<file path="config.mk">
export PLATFORM = asap7
export DESIGN_NAME = key_debounce_multi
export DESIGN_NICKNAME = d
export VERILOG_FILES = /design/src/rtl/key_debounce_multi.sv
export SDC_FILE = /design/constraint.sdc
export NUM_CORES = 1
export LEC_CHECK = 0
export ABC_CLOCK_PERIOD_IN_PS = 2870
export BUFFER_PORTS_ARGS = -buffer_cell BUFx3_ASAP7_75t_R
export CAP_MARGIN = 20
export CORE_ASPECT_RATIO = 1.4
export CORE_UTILIZATION = 60
export CORNER = WC
export CTS_BUF_LIST = BUFx4_ASAP7_75t_R BUFx8_ASAP7_75t_R
export DETAILED_ROUTE_END_ITERATION = 8
export PLACE_DENSITY = 0.85
export SLEW_MARGIN = 30
export SYNTH_ARGS = -nofsm -noshare
export SYNTH_HDL_FRONTEND = slang
export SYNTH_SLANG_ARGS = --single-unit
</file>
<file path="constraint.sdc">
# times in ps, capacitances in fF
create_clock -name clk_in -period 2870 [get_ports clk_in]
set_clock_uncertainty 15 [all_clocks]
set_input_delay 143.5 -clock clk_in [delete_from_list [all_inputs] [get_ports clk_in]]
set_output_delay 143.5 -clock clk_in [all_outputs]
set_load 10 [all_outputs]
</file>
<file path="src/rtl/key_debounce_multi.sv">
// Multi-key front end: 2-flop sync, per-key debounce FSM, press/release/long events (+auto-repeat when KEY_REPEAT_EN is defined).
// Latency: key_level/key_press/key_release change DEB_CYC+2 edges after the first edge sampling a clean pin change.
// Backpressure: none; events are single-cycle pulses that the consumer must take when asserted.
module key_debounce_multi #(
  parameter int CLK_FRE        = 50_000_000,
  parameter int KEY_NUM        = 4,
  parameter int DEBOUNCE_MS    = 20,
  parameter int LONG_MS        = 1000,
  parameter int REPEAT_MS      = 200,
  parameter int KEY_ACTIVE_LOW = 1
) (
  input  logic               clk_in,
  input  logic               sys_rst,
  input  logic [KEY_NUM-1:0] key,
  output logic [KEY_NUM-1:0] key_level,
  output logic [KEY_NUM-1:0] key_press,
  output logic [KEY_NUM-1:0] key_release,
  output logic [KEY_NUM-1:0] key_long
);

  localparam int MS_CYC  = CLK_FRE / 1000;
  localparam int DEB_CYC = MS_CYC * DEBOUNCE_MS;
  localparam int DEB_W   = $clog2(DEB_CYC);
  localparam int MS_W    = (MS_CYC > 1) ? $clog2(MS_CYC) : 1;
  localparam int LONG_W  = $clog2(LONG_MS + 1);

  localparam logic [DEB_W-1:0]  DEB_LAST  = DEB_W'(DEB_CYC - 1);
  localparam logic [MS_W-1:0]   MS_LAST   = MS_W'(MS_CYC - 1);
  localparam logic [LONG_W-1:0] LONG_LAST = LONG_W'(LONG_MS - 1);
  localparam logic [LONG_W-1:0] LONG_SAT  = LONG_W'(LONG_MS);

  // Pin level of a released key; the synchroniser resets to it so reset exit never looks like a press.
  localparam logic REL_LVL = (KEY_ACTIVE_LOW != 0);

`ifdef KEY_REPEAT_EN
  localparam int               REP_W    = $clog2(REPEAT_MS + 1);
  localparam logic [REP_W-1:0] REP_LAST = REP_W'(REPEAT_MS - 1);
`endif

  // Out-of-range configurations show up as this marker block in the elaborated hierarchy.
  if (KEY_NUM < 1 || DEB_CYC < 2 || LONG_MS < 1 || REPEAT_MS < 1) begin : g_bad_config
  end

  typedef enum logic {
    IDLE = 1'b0,
    HELD = 1'b1
  } key_state_t;

  logic [KEY_NUM-1:0] sync_q1;
  logic [KEY_NUM-1:0] sync_q2;
  logic [KEY_NUM-1:0] key_norm;

  // Two-flop synchroniser followed by a registered normalisation to pressed = 1.
  always_ff @(posedge clk_in or posedge sys_rst) begin
    if (sys_rst) begin
      sync_q1  <= {KEY_NUM{REL_LVL}};
      sync_q2  <= {KEY_NUM{REL_LVL}};
      key_norm <= '0;
    end else begin
      sync_q1  <= key;
      sync_q2  <= sync_q1;
      key_norm <= sync_q2 ^ {KEY_NUM{REL_LVL}};
    end
  end

  for (genvar i = 0; i < KEY_NUM; i++) begin : g_ch
    key_state_t        state;
    logic [DEB_W-1:0]  deb_cnt;
    logic [MS_W-1:0]   ms_pre;
    logic [LONG_W-1:0] ms_cnt;
    logic              press_q;
    logic              release_q;
    logic              long_q;
    logic              lvl;
    logic              in_diff;
    logic              deb_done;
    logic              ms_wrap;
`ifdef KEY_REPEAT_EN
    logic [REP_W-1:0]  rep_cnt;
`endif

    assign lvl      = (state == HELD);
    assign in_diff  = key_norm[i] ^ lvl;
    assign deb_done = in_diff && (deb_cnt == DEB_LAST);
    assign ms_wrap  = (ms_pre == MS_LAST);

    // Debounce FSM with hold timing; a level change always wins over a same-cycle long/repeat tick.
    always_ff @(posedge clk_in or posedge sys_rst) begin
      if (sys_rst) begin
        state     <= IDLE;
        deb_cnt   <= '0;
        ms_pre    <= '0;
        ms_cnt    <= '0;
        press_q   <= 1'b0;
        release_q <= 1'b0;
        long_q    <= 1'b0;
`ifdef KEY_REPEAT_EN
        rep_cnt   <= '0;
`endif
      end else begin
        press_q   <= 1'b0;
        release_q <= 1'b0;
        long_q    <= 1'b0;

        // Any cycle agreeing with the stable level restarts the window.
        if (!in_diff) begin
          deb_cnt <= '0;
        end else begin
          deb_cnt <= deb_cnt + 1'b1;
        end

        case (state)
          IDLE: begin
            if (deb_done) begin
              state   <= HELD;
              deb_cnt <= '0;
              press_q <= 1'b1;
              ms_pre  <= '0;
              ms_cnt  <= '0;
`ifdef KEY_REPEAT_EN
              rep_cnt <= '0;
`endif
            end
          end
          HELD: begin
            if (deb_done) begin
              state     <= IDLE;
              deb_cnt   <= '0;
              release_q <= 1'b1;
              ms_pre    <= '0;
              ms_cnt    <= '0;
`ifdef KEY_REPEAT_EN
              rep_cnt   <= '0;
`endif
            end else begin
              ms_pre <= ms_wrap ? '0 : ms_pre + 1'b1;
              if (ms_wrap) begin
                if (ms_cnt == LONG_LAST) begin
                  ms_cnt <= LONG_SAT;
                  long_q <= 1'b1;
                end else if (ms_cnt != LONG_SAT) begin
                  ms_cnt <= ms_cnt + 1'b1;
`ifdef KEY_REPEAT_EN
                end else if (rep_cnt == REP_LAST) begin
                  rep_cnt <= '0;
                  press_q <= 1'b1;
                end else begin
                  rep_cnt <= rep_cnt + 1'b1;
`endif
                end
              end
            end
          end
          default: state <= IDLE;
        endcase
      end
    end

    assign key_level[i]   = lvl;
    assign key_press[i]   = press_q;
    assign key_release[i] = release_q;
    assign key_long[i]    = long_q;
  end

endmodule

</file>
== Word-level counts from Yosys, hierarchy flattened ==
Index checks and enable logic that the tools add are counted.

* Bits in registers: 212
* Output and inout bits: 16

* Add/subtract/negate cells: 12
* Eq/ne operators: 28
* Multiplexer cells: 84
* Bitwise logic cells: 9
* Reduce and logical (&&, ||, !) cells: 8

{| class="wikitable"
|+ Operators by type and width
! cell !! count
|-
| 2-to-1 mux 10 bit || 20
|-
| 2-to-1 mux 16 bit || 12
|-
| 2-to-1 mux 20 bit || 8
|-
| case mux 16 bit (2 select lines) || 4
|-
| adder 20 x 1 -> 20 bit (second input constant) || 4
|-
| equality test 20 bit (second input constant) || 4
|-
| case mux 10 bit (2 select lines) || 4
|-
| adder 16 x 1 -> 16 bit (second input constant) || 4
|-
| equality test 16 bit (second input constant) || 4
|-
| adder 10 x 1 -> 10 bit (second input constant) || 4
|-
| equality test 10 bit (second input constant) || 4
|-
| inequality test 10 bit (second input constant) || 4
|-
| 2-to-1 mux 1 bit || 32
|-
| inequality test 4 x 1 -> 1 bit (second input constant) || 4
|-
| inequality test 3 x 1 -> 1 bit (second input constant) || 4
|-
| AND reduction 3 bit || 4
|-
| inequality test 2 bit (second input constant) || 4
|-
| case mux 1 bit (2 select lines) || 4
|-
| logical AND 1 bit || 4
|-
| NOT 1 bit || 4
|-
| NOT 4 bit || 1
|-
| XOR 1 bit || 4
|}

== Longest topological paths before layout ==
Gate-level depths: netlist (run 1).

* Word-level depth: 6
* Mapped depth: 9
* Gate-level depth less buffers: 6

== Least setup slack after synthesis (run 1) ==
Ideal clock, no wire load.

* Path kind: flip-flop to flip-flop
* Start: register g_ch[3].deb_cnt[0]
* End: register g_ch[3].deb_cnt[19]
* Arrival: 531.2 ps
* Data required time: 2821.8 ps
* Slack: 2290.6 ps
* Cell stages (with the launch flop): 7
* Buffers on the path: 0
* Period minus slack after synthesis: 579.4 ps
* Cells stage by stage: DFFASRHQNx1 OR5x2 OR5x2 OR4x2 OR5x1 XNOR2x1 AND2x4

* Cells in the longest elaborated chain, start to end: 3
* Elaborated cells on any way between the ends: 5

{| class="wikitable"
|+ RTL lines
! what !! line !! text
|-
| from (decl) || 68 || <nowiki>logic [DEB_W-1:0] deb_cnt;</nowiki>
|-
| from (signal assigned) || 109 || <nowiki>deb_cnt <= deb_cnt + 1'b1;</nowiki>
|-
| adder 20 x 1 -> 20 bit / equality test 20 bit (equally long branches) || 109, 84 ||
|-
| 2-to-1 mux 20 bit / logical AND 1 bit (equally long branches) || 106, 84 ||
|-
| 2-to-1 mux 20 bit * || 114, 126 ||
|}

Every way passes the cells marked *; elsewhere a longest branch is shown, timed or not.
A chain may end at the register's enable or synchronous reset.

== Worst setup path after layout (run 1) ==
* Start: register g_ch[0].state
* End: register g_ch[0].ms_pre[14]

* Cells in the longest elaborated chain, start to end: 4
* Elaborated cells on any way between the ends: 6

{| class="wikitable"
|+ RTL lines
! what !! line !! text
|-
| from (decl) || 67 || <nowiki>key_state_t state;</nowiki>
|-
| from (signal assigned) || 90 || <nowiki>state <= IDLE;</nowiki>
|-
| from (signal assigned) || 115 || <nowiki>state <= HELD;</nowiki>
|-
| from (signal assigned) || 127 || <nowiki>state <= IDLE;</nowiki>
|-
| XOR 1 bit || 83 || <nowiki>assign in_diff = key_norm[i] ^ lvl;</nowiki>
|-
| logical AND 1 bit || 84 || <nowiki>assign deb_done = in_diff && (deb_cnt == DEB_LAST);</nowiki>
|-
| 2-to-1 mux 16 bit || 126 || <nowiki>if (deb_done) begin</nowiki>
|-
| case mux 16 bit (2 select lines) || 112 || <nowiki>case (state)</nowiki>
|-
| to (signal assigned) || 136 || <nowiki>ms_pre <= ms_wrap ? '0 : ms_pre + 1'b1;</nowiki>
|-
| to (decl) || 69 || <nowiki>logic [MS_W-1:0] ms_pre;</nowiki>
|}

Parallel ways exist; a longest one is shown, timed or not.

==> flow_summary.yaml, run 1 <==
status:
  outcome: "completed"
logic_synthesis:
  yosys.area_share.xor_xnor: 0.0356
  synth_warnings: 1
  yosys.area_share.simple: 0.293
  synth_ff_type: "DFFASRHQNx1"
  synth_area_sq_um: 163
  yosysSeqAreaShare: 0.493
  synthAdderAreaFrac: 0
  post-synth-top-count-cell: "DFFASRHQNx1"
  ys_ff_latch: 212
  synth_comb_area_leader: "simple AND/OR/NAND/NOR gates"
  yosys-top-cells-count: "212 x DFFASRHQNx1, 128 x INVx1, 108 x AND3x1, 81 x AO21x1, 76 x OR3x1"
  syn_avg_cell_area_sq_um: 0.144
  yosysTopAreaCell: "DFFASRHQNx1"
  synth_top_area_share: 0.493
  synth_area_leaders: "DFFASRHQNx1 49%, AND3x1 5.8%, AO21x1 4.3%"
  synth_compound_area_frac: 0.115
  synth.distinct_cells: 35
  asyncSetResetFlopFracSynth: 1.00
  syn_inst: 1128
cts:
  cts.repair.resized: 0
  clk_latency_ps: 141
  tritoncts: "built"
  cts_buffer_depth: 3
  cts_max_level: 1
  post-cts-setup-buffer-count: 0
  root_buffer: "BUFx4"
  cts_made_buffers: 25
  clk_pin_slew_ps: 24
  cts_sinks: 212
finish:
  seqCellArea_sq_um: 80.4
  multiInputGateArea_sq_um: 72.3
  layout.nets: 1345
  fill_cells: 1351
  design_area_sq_um: 182
  area_growth_pct: 11.6
  drive_gt1_frac: 0.183
  antenna-diode-count: 0
  fin_util: 0.684
power:
  p_seq_frac: 0.400
  swShare: 0.272
  intPower_mw: 0.0706
  switching_power_mw: 0.0270
  ir_worst_vdd_v: 0.000214
  leakagePower_nw: 1860
  power_frac_comb: 0.064
  power.share.clock: 0.536
  powerDensity_nw_per_um2: 547
grt:
  grt_max_degree: 84
  grt-ovfl-total: 0
  use_m3: 0.213
  grt_usage: 0.0918
  grt_pass1_vias: 10000
  grt.busiest_layer: "M3"
  grtUsagem4: 0.0152
  m2_usage: 0.197
  grt_pass1_wl_um: 4370
hold_path:
  hold_path.class: "input pin to flip-flop"
route:
  drc: 0
  drt_iter0_markers: 296
  m3_length_um: 1470
  avgViaCountPerCell: 7.19
  ant_nets: 0
  dr_wl_m4_um: 188
  wl_per_cell_um: 1.72
  route.vias.total: 10800
  drtPass1Iterations: 4
  m2_length_um: 863
  wl_um: 2570
sta:
  max_slew_margin: 0.366
  setup_violations: 0
  drv_slew: 0
  hold_viol: 0
  rsz0062_at_grt: "no"
  finalSetupTns_ps: 0
  post-route-period-util: 0.239
  fin_crit_ps: 685
  fmax_mhz: 1460
  tightest_slew_ps: 203
  setup_ws_ps: 2185
  fin_hold_ws_ps: 11.3
worst_setup_path:
  slowest_stage: "DFFASRHQNx1"
  required_ps: 2961
  crit_chain: "XOR2x2, AND5x1, NAND3x1, AND3x1, AND5x1, AO21x1"
  critPathKind: "flip-flop to flip-flop"
  startpoint_type: "flip-flop"
  cpMostUsedCell: "AND5x1"
  worstSetupEndpointType: "flip-flop"
  arrival_ps: 776
  crit_fanout: 16
  critical-path-max-stage-delay_ps: 145
placement:
  port_buffers: 21
  dpl_worst_slack_ps: 2202
  dpl_cell_area_sq_um: 174
  dp_hpwl_um: 1760
  gp_congestion: 0.567
floorplanning:
  start_util: 0.613
  rows: 71
  die-width_um: 15.9
  die_y_um: 21.5
  coreArea_sq_um: 266
  die-area_sq_um: 342
  io_pins: 22
flow_run:
  cap_violations: 0
==> metal layers <==
layer,vias up,share of wire
M1,4086,-
M2,6103,0.34
M3,524,0.57
M4,45,0.073
M5,0,0.019
M6,0,0
M7,-,0
==> final cells by class <==
type	count	area share
clock buffers	38	0.0321
clock inverters	4	0.00128
inverters	128	0.0310
multi-input cells	724	0.398
flip-flops and latches	212	0.442
well taps	142	0.0228
tie cells	212	0.0510
repair buffers	36	0.0222
==> power by group through the flow <==
stage	registers (mW)	clock network, mW	logic [mW]
floorplan	0.0407	0	0.00523
global placement	0.0407	0	0.00569
detailed placement	0.0407	0	0.00572
CTS	0.0398	0.0539	0.00581
global route	0.0398	0.0561	0.00675
finish	0.0398	0.0533	0.00636
==> state kept, by name, summed over array words and instances (netlist names) <==
signal,cells
g_ch.deb_cnt,80
g_ch.ms_pre,64
g_ch.ms_cnt,40
g_ch.long_q,4
g_ch.lvl,4
g_ch.press_q,4
g_ch.release_q,4
key_norm,4
sync_q1,4
sync_q2,4
==> cells by family after synthesis <==
group,after synthesis
AO/OA/AOI/OAI,180
other,1
XOR/XNOR,36
AND/OR/NAND/NOR,508
buffers and inverters,191
flip-flops,212
==> through the flow <==
| step | std cells | power (mW) |
|---|---|---|
| 5_1_grt | 1496 | 0.103 |
| 4_1_cts | 1490 | 0.0996 |
| 3_3_place_gp | 1442 | 0.0464 |
| 3_5_place_dp | 1444 | 0.0465 |
| 2_1_floorplan | 1339 | 0.0459 |
| 6_report | 1496 | 0.0995 |
==> worst max-delay path, delay by kind of cell (launching register included) <==
family | cells | cell delay [ps]
AO/OA/AOI/OAI | 1 | 26
XOR/XNOR | 1 | 94
flip-flops | 1 | 145
AND/OR/NAND/NOR | 4 | 364
==> repair_timing <==
action                                  4_1_cts  5_1_grt
hold buffers                                  4        2
hold endpoints to repair                      4       11
endpoints found under the setup margin        0        0
==> cell usage in the layout (no fill, tap or decap), types with 2 or more instances in the layout <==
master,instances
AO31x2,2
OAI21x1,42
OR3x1,76
TIEHIx1,212
OA211x2,9
OR5x1,22
OR4x2,2
NAND3x1,4
OR2x4,2
XNOR2x1,2
BUFx3,23
XNOR2x2,11
BUFx8,27
OR5x2,2
AO32x1,14
INVx1,127
AO21x1,81
BUFx4,11
NOR2x1,39
NOR3x1,11
BUFx6f,2
OR4x1,38
AOI21x1,11
AND2x2,53
DFFASRHQNx1,212
AND5x1,15
XOR2x2,23
NAND2x1,61
OR2x2,47
BUFx2,7
INVx2,4
OA21x2,17
BUFx16f,3
AND3x1,108
AND4x1,27
==> path summary, 6_finish.rpt <==
check                                       to  slack [ps]  cells after the start   startpoint
setup / recovery            g_ch[0].ms_pre[14]        2185                      6  g_ch[0].lvl
hold / removal                      sync_q1[3]          11                      2       key[3]
setup reg to reg            g_ch[0].ms_pre[14]        2185                      6  g_ch[0].lvl
hold reg to reg                    key_norm[1]          42                      0   sync_q2[1]
max in group asynchronous    g_ch[2].ms_cnt[0]        2496                      7      sys_rst
min in group asynchronous  g_ch[2].deb_cnt[15]          24                      3      sys_rst
(Power assumes the default switching activity.)
==> run 2, diff against run 1 <==
--- a/config.mk
+++ b/config.mk
@@ -5,15 +5,15 @@
 export SDC_FILE = /design/constraint.sdc
 export NUM_CORES = 1
 export LEC_CHECK = 0
-export ABC_CLOCK_PERIOD_IN_PS = 2870
+export ABC_CLOCK_PERIOD_IN_PS = 581
 export BUFFER_PORTS_ARGS = -buffer_cell BUFx3_ASAP7_75t_R
 export CAP_MARGIN = 20
 export CORE_ASPECT_RATIO = 1.4
-export CORE_UTILIZATION = 60
+export CORE_UTILIZATION = 58
 export CORNER = WC
 export CTS_BUF_LIST = BUFx4_ASAP7_75t_R BUFx8_ASAP7_75t_R
 export DETAILED_ROUTE_END_ITERATION = 8
-export PLACE_DENSITY = 0.85
+export PLACE_DENSITY = 0.86
 export SLEW_MARGIN = 30
 export SYNTH_ARGS = -nofsm -noshare
 export SYNTH_HDL_FRONTEND = slang
==> constraint.sdc (replaced) <==
# times in ps, capacitances in fF
create_clock -name clk_in -period 581 [get_ports clk_in]
set_clock_uncertainty 15 [all_clocks]
set_input_delay 29.05 -clock clk_in [delete_from_list [all_inputs] [get_ports clk_in]]
set_output_delay 29.05 -clock clk_in [all_outputs]
set_load 10 [all_outputs]
==> run 2 against run 1 <==
Against the previous run:
- non-clock buffer count is 65 higher
- via count increased by 2.2%
- total power grew to 4.9 times the previous value
- hold slack better by 9.3 ps
- clock power rose to 5.0 times the previous value
- critical endpoint is now g_ch[3].deb_cnt[19]
==> flow_summary.yaml, run 2 (synthesis results as in run 1) <==
status:
  outcome: "completed"
finish:
  antenna-diode-count: 0
  reg_top3: "g_ch.deb_cnt x80, g_ch.ms_pre x64, g_ch.ms_cnt x40"
  drive_gt1_frac: 0.221
  design_area_sq_um: 186
  largest_register: "g_ch.deb_cnt"
  largest_reg_flops: 80
  area_growth_pct: 14.2
  layout.nets: 1410
  finalNonFillerCells: 1566
  final_cell_mix: "212 x DFFASRHQNx1, 212 x TIEHIx1, 127 x INVx1"
floorplanning:
  die_y_um: 21.8
  rows: 73
  die-area_sq_um: 353
  coreArea_sq_um: 278
  die-width_um: 16.2
  start_util: 0.587
  io_pins: 22
grt:
  grt-ovfl-total: 0
  use_m3: 0.215
  grt_pass1_vias: 10400
  grt_max_degree: 86
  m2_usage: 0.193
  grt_pass1_wl_um: 4510
  grt.busiest_layer: "M3"
  grtUsagem4: 0.0130
  grt_usage: 0.0911
hold_path:
  hold_path.class: "input pin to async pin"
worst_setup_path:
  critPathKind: "flip-flop to flip-flop"
  crit-reg2reg-capture: "g_ch[3].deb_cnt[19]"
  reg2reg_from: "g_ch[3].deb_cnt[2]"
  worstSetupEndpointType: "flip-flop"
  crit_end: "g_ch[3].deb_cnt[19]"
  crit_fanout: 6
  startpoint_type: "flip-flop"
  r2r_slack_ps: 10
  reg2regPathDepth: 6
  cp-startpoint: "g_ch[3].deb_cnt[2]"
  required_ps: 670
  arrival_ps: 660
sta:
  fin_crit_ps: 571
  hold_viol: 0
  rsz0062_at_grt: "no"
  finalSetupTns_ps: 0
  drv_slew: 0
  tightest_slew_ps: 203
  fmax_mhz: 1750
  post-route-period-util: 0.983
  setup_violations: 0
  max_slew_margin: 0.366
cts:
  hold_buffers: 30
  clk_latency_ps: 143
  root_buffer: "BUFx4"
  cts_sinks: 212
  clk_pin_slew_ps: 23
  cts_made_buffers: 25
  tritoncts: "built"
  cts_buffer_depth: 3
  post-cts-setup-buffer-count: 0
  cts_max_level: 1
power:
  powerDensity_nw_per_um2: 2650
  leakagePower_nw: 1920
  ir_worst_vdd_v: 0.00132
route:
  wl_um: 2660
  wl_per_cell_um: 1.70
  route.vias.total: 11000
  drtPass1Iterations: 4
  avgViaCountPerCell: 7.02
  drt_iter0_markers: 246
  ant_nets: 0
  drc: 0
placement:
  gp_congestion: 0.563
  port_buffers: 21
  dp_hpwl_um: 1830
  placedCellCount: 1493
  dpl_cell_area_sq_um: 177
flow_run:
  cap_violations: 0
==> run 2: metal layers <==
| metal | part of all wire | up-vias | wire length, um |
|---|---|---|---|
| M1 | - | 4217 | - |
| M2 | 0.33 | 6167 | 891 |
| M3 | 0.57 | 568 | 1520 |
| M4 | 0.076 | 48 | 203 |
| M5 | 0.018 | 0 | 49 |
| M6 | 0 | 0 | 0 |
| M7 | 0 | - | 0 |
==> run 2: worst min path at each step <==
stage	from	to	slack (ps)	cells past startpoint
2_1_floorplan	key[0]	sync_q1[0]	-5	0
3_3_place_gp	key[0]	sync_q1[0]	19	1
3_5_place_dp	key[3]	sync_q1[3]	19	1
4_1_cts	sys_rst	sync_q1[0]	10	7
5_1_grt	sys_rst	sync_q1[0]	15	7
6_report	sys_rst	sync_q1[0]	21	7
==> run 2: report_power, final <==
group          leakage, nW  switching (mW)  internal (mW)
registers              391         0.00152          0.192
clock network          114           0.114          0.155
logic                 1410          0.0198        0.00774
==> run 2: stage by stage <==
step	utilization	worst slack, ps	power (mW)	hold slack [ps]
floorplan	-	1.64	0.220	-4.81
global placement	0.639	29.9	0.224	18.6
detailed placement	0.639	22.8	0.224	18.8
CTS	0.670	12.5	0.495	10.3
global route	0.670	1.00	0.510	15.3
finish	0.670	9.86	0.492	20.6
==> run 2: final cells by class <==
type	count	area, sq um
Sequential cell	212	80.4
Timing Repair Buffer	101	7.83
Clock inverter	4	0.262
Inverter	128	5.70
Tie cell	212	9.27
Multi-Input combinational cell	724	72.3
Tap cell	146	4.26
Fill cell	1391	91.7
Clock buffer	39	6.02
==> run 2: worst max-delay path, stage by stage, from the launching register on <==
cell         delay [ps]
DFFASRHQNx1          94
OR5x2                92
OR5x2                95
OR4x2                91
OR5x1                89
XNOR2x1              25
AND2x4               30
==> run 3, diff against run 2 <==
--- a/config.mk
+++ b/config.mk
@@ -5,15 +5,16 @@
 export SDC_FILE = /design/constraint.sdc
 export NUM_CORES = 1
 export LEC_CHECK = 0
+export ABC_AREA = 1
 export ABC_CLOCK_PERIOD_IN_PS = 581
 export BUFFER_PORTS_ARGS = -buffer_cell BUFx3_ASAP7_75t_R
 export CAP_MARGIN = 20
 export CORE_ASPECT_RATIO = 1.4
-export CORE_UTILIZATION = 58
+export CORE_UTILIZATION = 59
 export CORNER = WC
 export CTS_BUF_LIST = BUFx4_ASAP7_75t_R BUFx8_ASAP7_75t_R
 export DETAILED_ROUTE_END_ITERATION = 8
-export PLACE_DENSITY = 0.86
+export PLACE_DENSITY = 0.87
 export SLEW_MARGIN = 30
 export SYNTH_ARGS = -nofsm -noshare
 export SYNTH_HDL_FRONTEND = slang
==> run 3 against run 2 <==
Against the previous run:
- synthesized area is 19% higher
- clock power grew 7%
- total power rose by 3.6%
- maximum frequency rose by 12%
- final cell count rose by 20%
- global-route usage is essentially flat
- first-iteration DRC count fell by 13%
- critical endpoint is now g_ch[1].deb_cnt[6]
- largest cell class is now multi-input gates
- largest power group unchanged
==> flow_summary.yaml, run 3 <==
status:
  outcome: "completed"
floorplanning:
  die-area_sq_um: 406
  start_util: 0.595
  coreArea_sq_um: 326
  rows: 79
  die_y_um: 23.5
  die-width_um: 17.3
  io_pins: 22
logic_synthesis:
  synth.distinct_cells: 33
  synth_warnings: 1
  synth_area_sq_um: 194
  yosysSeqAreaShare: 0.414
  syn_avg_cell_area_sq_um: 0.134
  syn_inst: 1446
  ys_ff_latch: 212
  yosysTopAreaCell: "DFFASRHQNx1"
  synth_ff_type: "DFFASRHQNx1"
  synth_top_area_share: 0.414
  synth_area_leaders: "DFFASRHQNx1 41%, NAND2x1 9.8%, NOR2x1 8.2%"
  yosys-top-cells-count: "218 x NAND2x1, 217 x INVx1, 212 x DFFASRHQNx1, 181 x NOR2x1, 118 x OAI21x1"
  post-synth-top-count-cell: "NAND2x1"
  asyncSetResetFlopFracSynth: 1.00
grt:
  grt_max_degree: 67
  grt-ovfl-total: 0
  grt_pass1_vias: 12000
  grt_usage: 0.0907
  grt_pass1_wl_um: 5200
route:
  route.vias.total: 12400
  wl_per_cell_um: 1.59
  dr_wl_m4_um: 204
  m2_length_um: 1020
  ant_nets: 0
  m3_length_um: 1710
  drc: 0
  avgViaCountPerCell: 6.58
  drtPass1Iterations: 4
  drt_iter0_markers: 215
  wl_um: 2990
placement:
  placedCellCount: 1813
  gp_congestion: 0.563
  dp_hpwl_um: 2180
  port_buffers: 21
sta:
  rsz0062_at_grt: "no"
  setup_violations: 0
  drv_slew: 0
  fin_crit_ps: 511
  max_slew_margin: 0.403
  fin_hold_ws_ps: 25.7
  post-route-period-util: 0.880
  fmax_mhz: 1960
  hold_viol: 0
  tightest_slew_ps: 191
  finalSetupTns_ps: 0
power:
  powerDensity_nw_per_um2: 2360
  swShare: 0.274
  power.share.clock: 0.562
  p_seq_frac: 0.382
  intPower_mw: 0.368
  switching_power_mw: 0.139
  leakagePower_nw: 2240
  power_frac_comb: 0.056
  ir_worst_vdd_v: 0.00161
worst_setup_path:
  r2r_slack_ps: 70
  reg2regPathDepth: 7
  required_ps: 655
  cp-startpoint: "g_ch[1].lvl"
  crit-reg2reg-capture: "g_ch[1].deb_cnt[6]"
  reg2reg_from: "g_ch[1].lvl"
  startpoint_type: "flip-flop"
  crit_end: "g_ch[1].deb_cnt[6]"
  crit_fanout: 13
  arrival_ps: 585
  critPathKind: "flip-flop to flip-flop"
  worstSetupEndpointType: "flip-flop"
finish:
  antenna-diode-count: 0
  finalNonFillerCells: 1880
  drive_gt1_frac: 0.172
  reg_top3: "g_ch.deb_cnt x80, g_ch.ms_pre x64, g_ch.ms_cnt x40"
  final_common_cell: "NAND2x1"
  final_cell_mix: "218 x NAND2x1, 216 x INVx1, 212 x DFFASRHQNx1, 212 x TIEHIx1, 181 x NOR2x1"
  largest_register: "g_ch.deb_cnt"
  layout.nets: 1714
  area_growth_pct: 11.6
  fin_util: 0.664
  largest_reg_flops: 80
cts:
  cts_buffer_depth: 3
  tritoncts: "built"
  post-cts-setup-buffer-count: 0
  root_buffer: "BUFx8"
  cts_max_level: 1
  cts_made_buffers: 26
  cts_sinks: 212
  clk_latency_ps: 118
  clk_pin_slew_ps: 22
hold_path:
  hold_path_startpoint: "key[0]"
  hold_path.class: "input pin to flip-flop"
flow_run:
  cap_violations: 0
run 3: how the worst min path moves through the flow:
| stage | to | slack, ps | depth (start not counted) |
|---|---|---|---|
| floorplan | sync_q1[0] | -5 | 0 |
| global placement | sync_q1[1] | 19 | 1 |
| detailed placement | sync_q1[1] | 19 | 1 |
| CTS | sync_q1[0] | 20 | 6 |
| global route | sync_q1[0] | 20 | 6 |
| finish | sync_q1[0] | 26 | 6 |
run 3: cell type report:
type                       instances  area (sq um)
multi-input combinational        972           101
tap                              158          4.61
clock buffer                      40          6.56
timing repair buffer              61          4.97
fill                            1592           109
inverter                         223          9.94
clock inverter                     2         0.175
sequential                       212          80.4
tie                              212          9.27
run 3: power by group through the flow:
stage / sequential (mW) / clock [mW] / combinational (mW)
after detailed placement: 0.199 / 0 / 0.0258
final: 0.195 / 0.287 / 0.0286
after global placement: 0.199 / 0 / 0.0256
after floorplan: 0.199 / 0 / 0.0224
after CTS: 0.195 / 0.290 / 0.0282
after global routing: 0.195 / 0.301 / 0.0308
run 3: per-layer routing:
metal / share of wire / global-route usage / up-vias
M3: 0.57 / 0.214 / 507
M6: 0 / 0 / 0
M7: 0 / 0 / -
M4: 0.068 / 0.0134 / 51
M2: 0.34 / 0.193 / 6942
M1: - / - / 4866
M5: 0.017 / 0.0171 / 0
run 3: timing repair:
action | CTS | global route
hold buffers | 25 | 0
setup endpoints to repair | 0 | 0
hold endpoints to repair | 93 | 0
run 3: logic make-up after synthesis:
logic type / share of synthesized area
other: 0.000225
and+or+nand+nor: 0.326
buffers and inverters: 0.0671
AOI/OAI and AO/OA: 0.135
DFF: 0.414
xor gates and xnor gates: 0.0579
run 3: worst max-delay path: stages (launching register included):
cell,delay (ps)
DFFASRHQNx1,120
XOR2x2,86
NAND2x1,35
NOR2x1,30
NAND2x1,39
NAND2x1,47
INVx1,55
AND3x1,50
run 3: through the flow:
step	instance area (sq um)	power [mW]	worst slack, ps
after detailed placement	208	0.225	68.1
after floorplan	203	0.221	98.9
final	216	0.510	69.9
after global placement	208	0.225	80.7
after CTS	216	0.513	69.1
after global routing	216	0.527	50.6
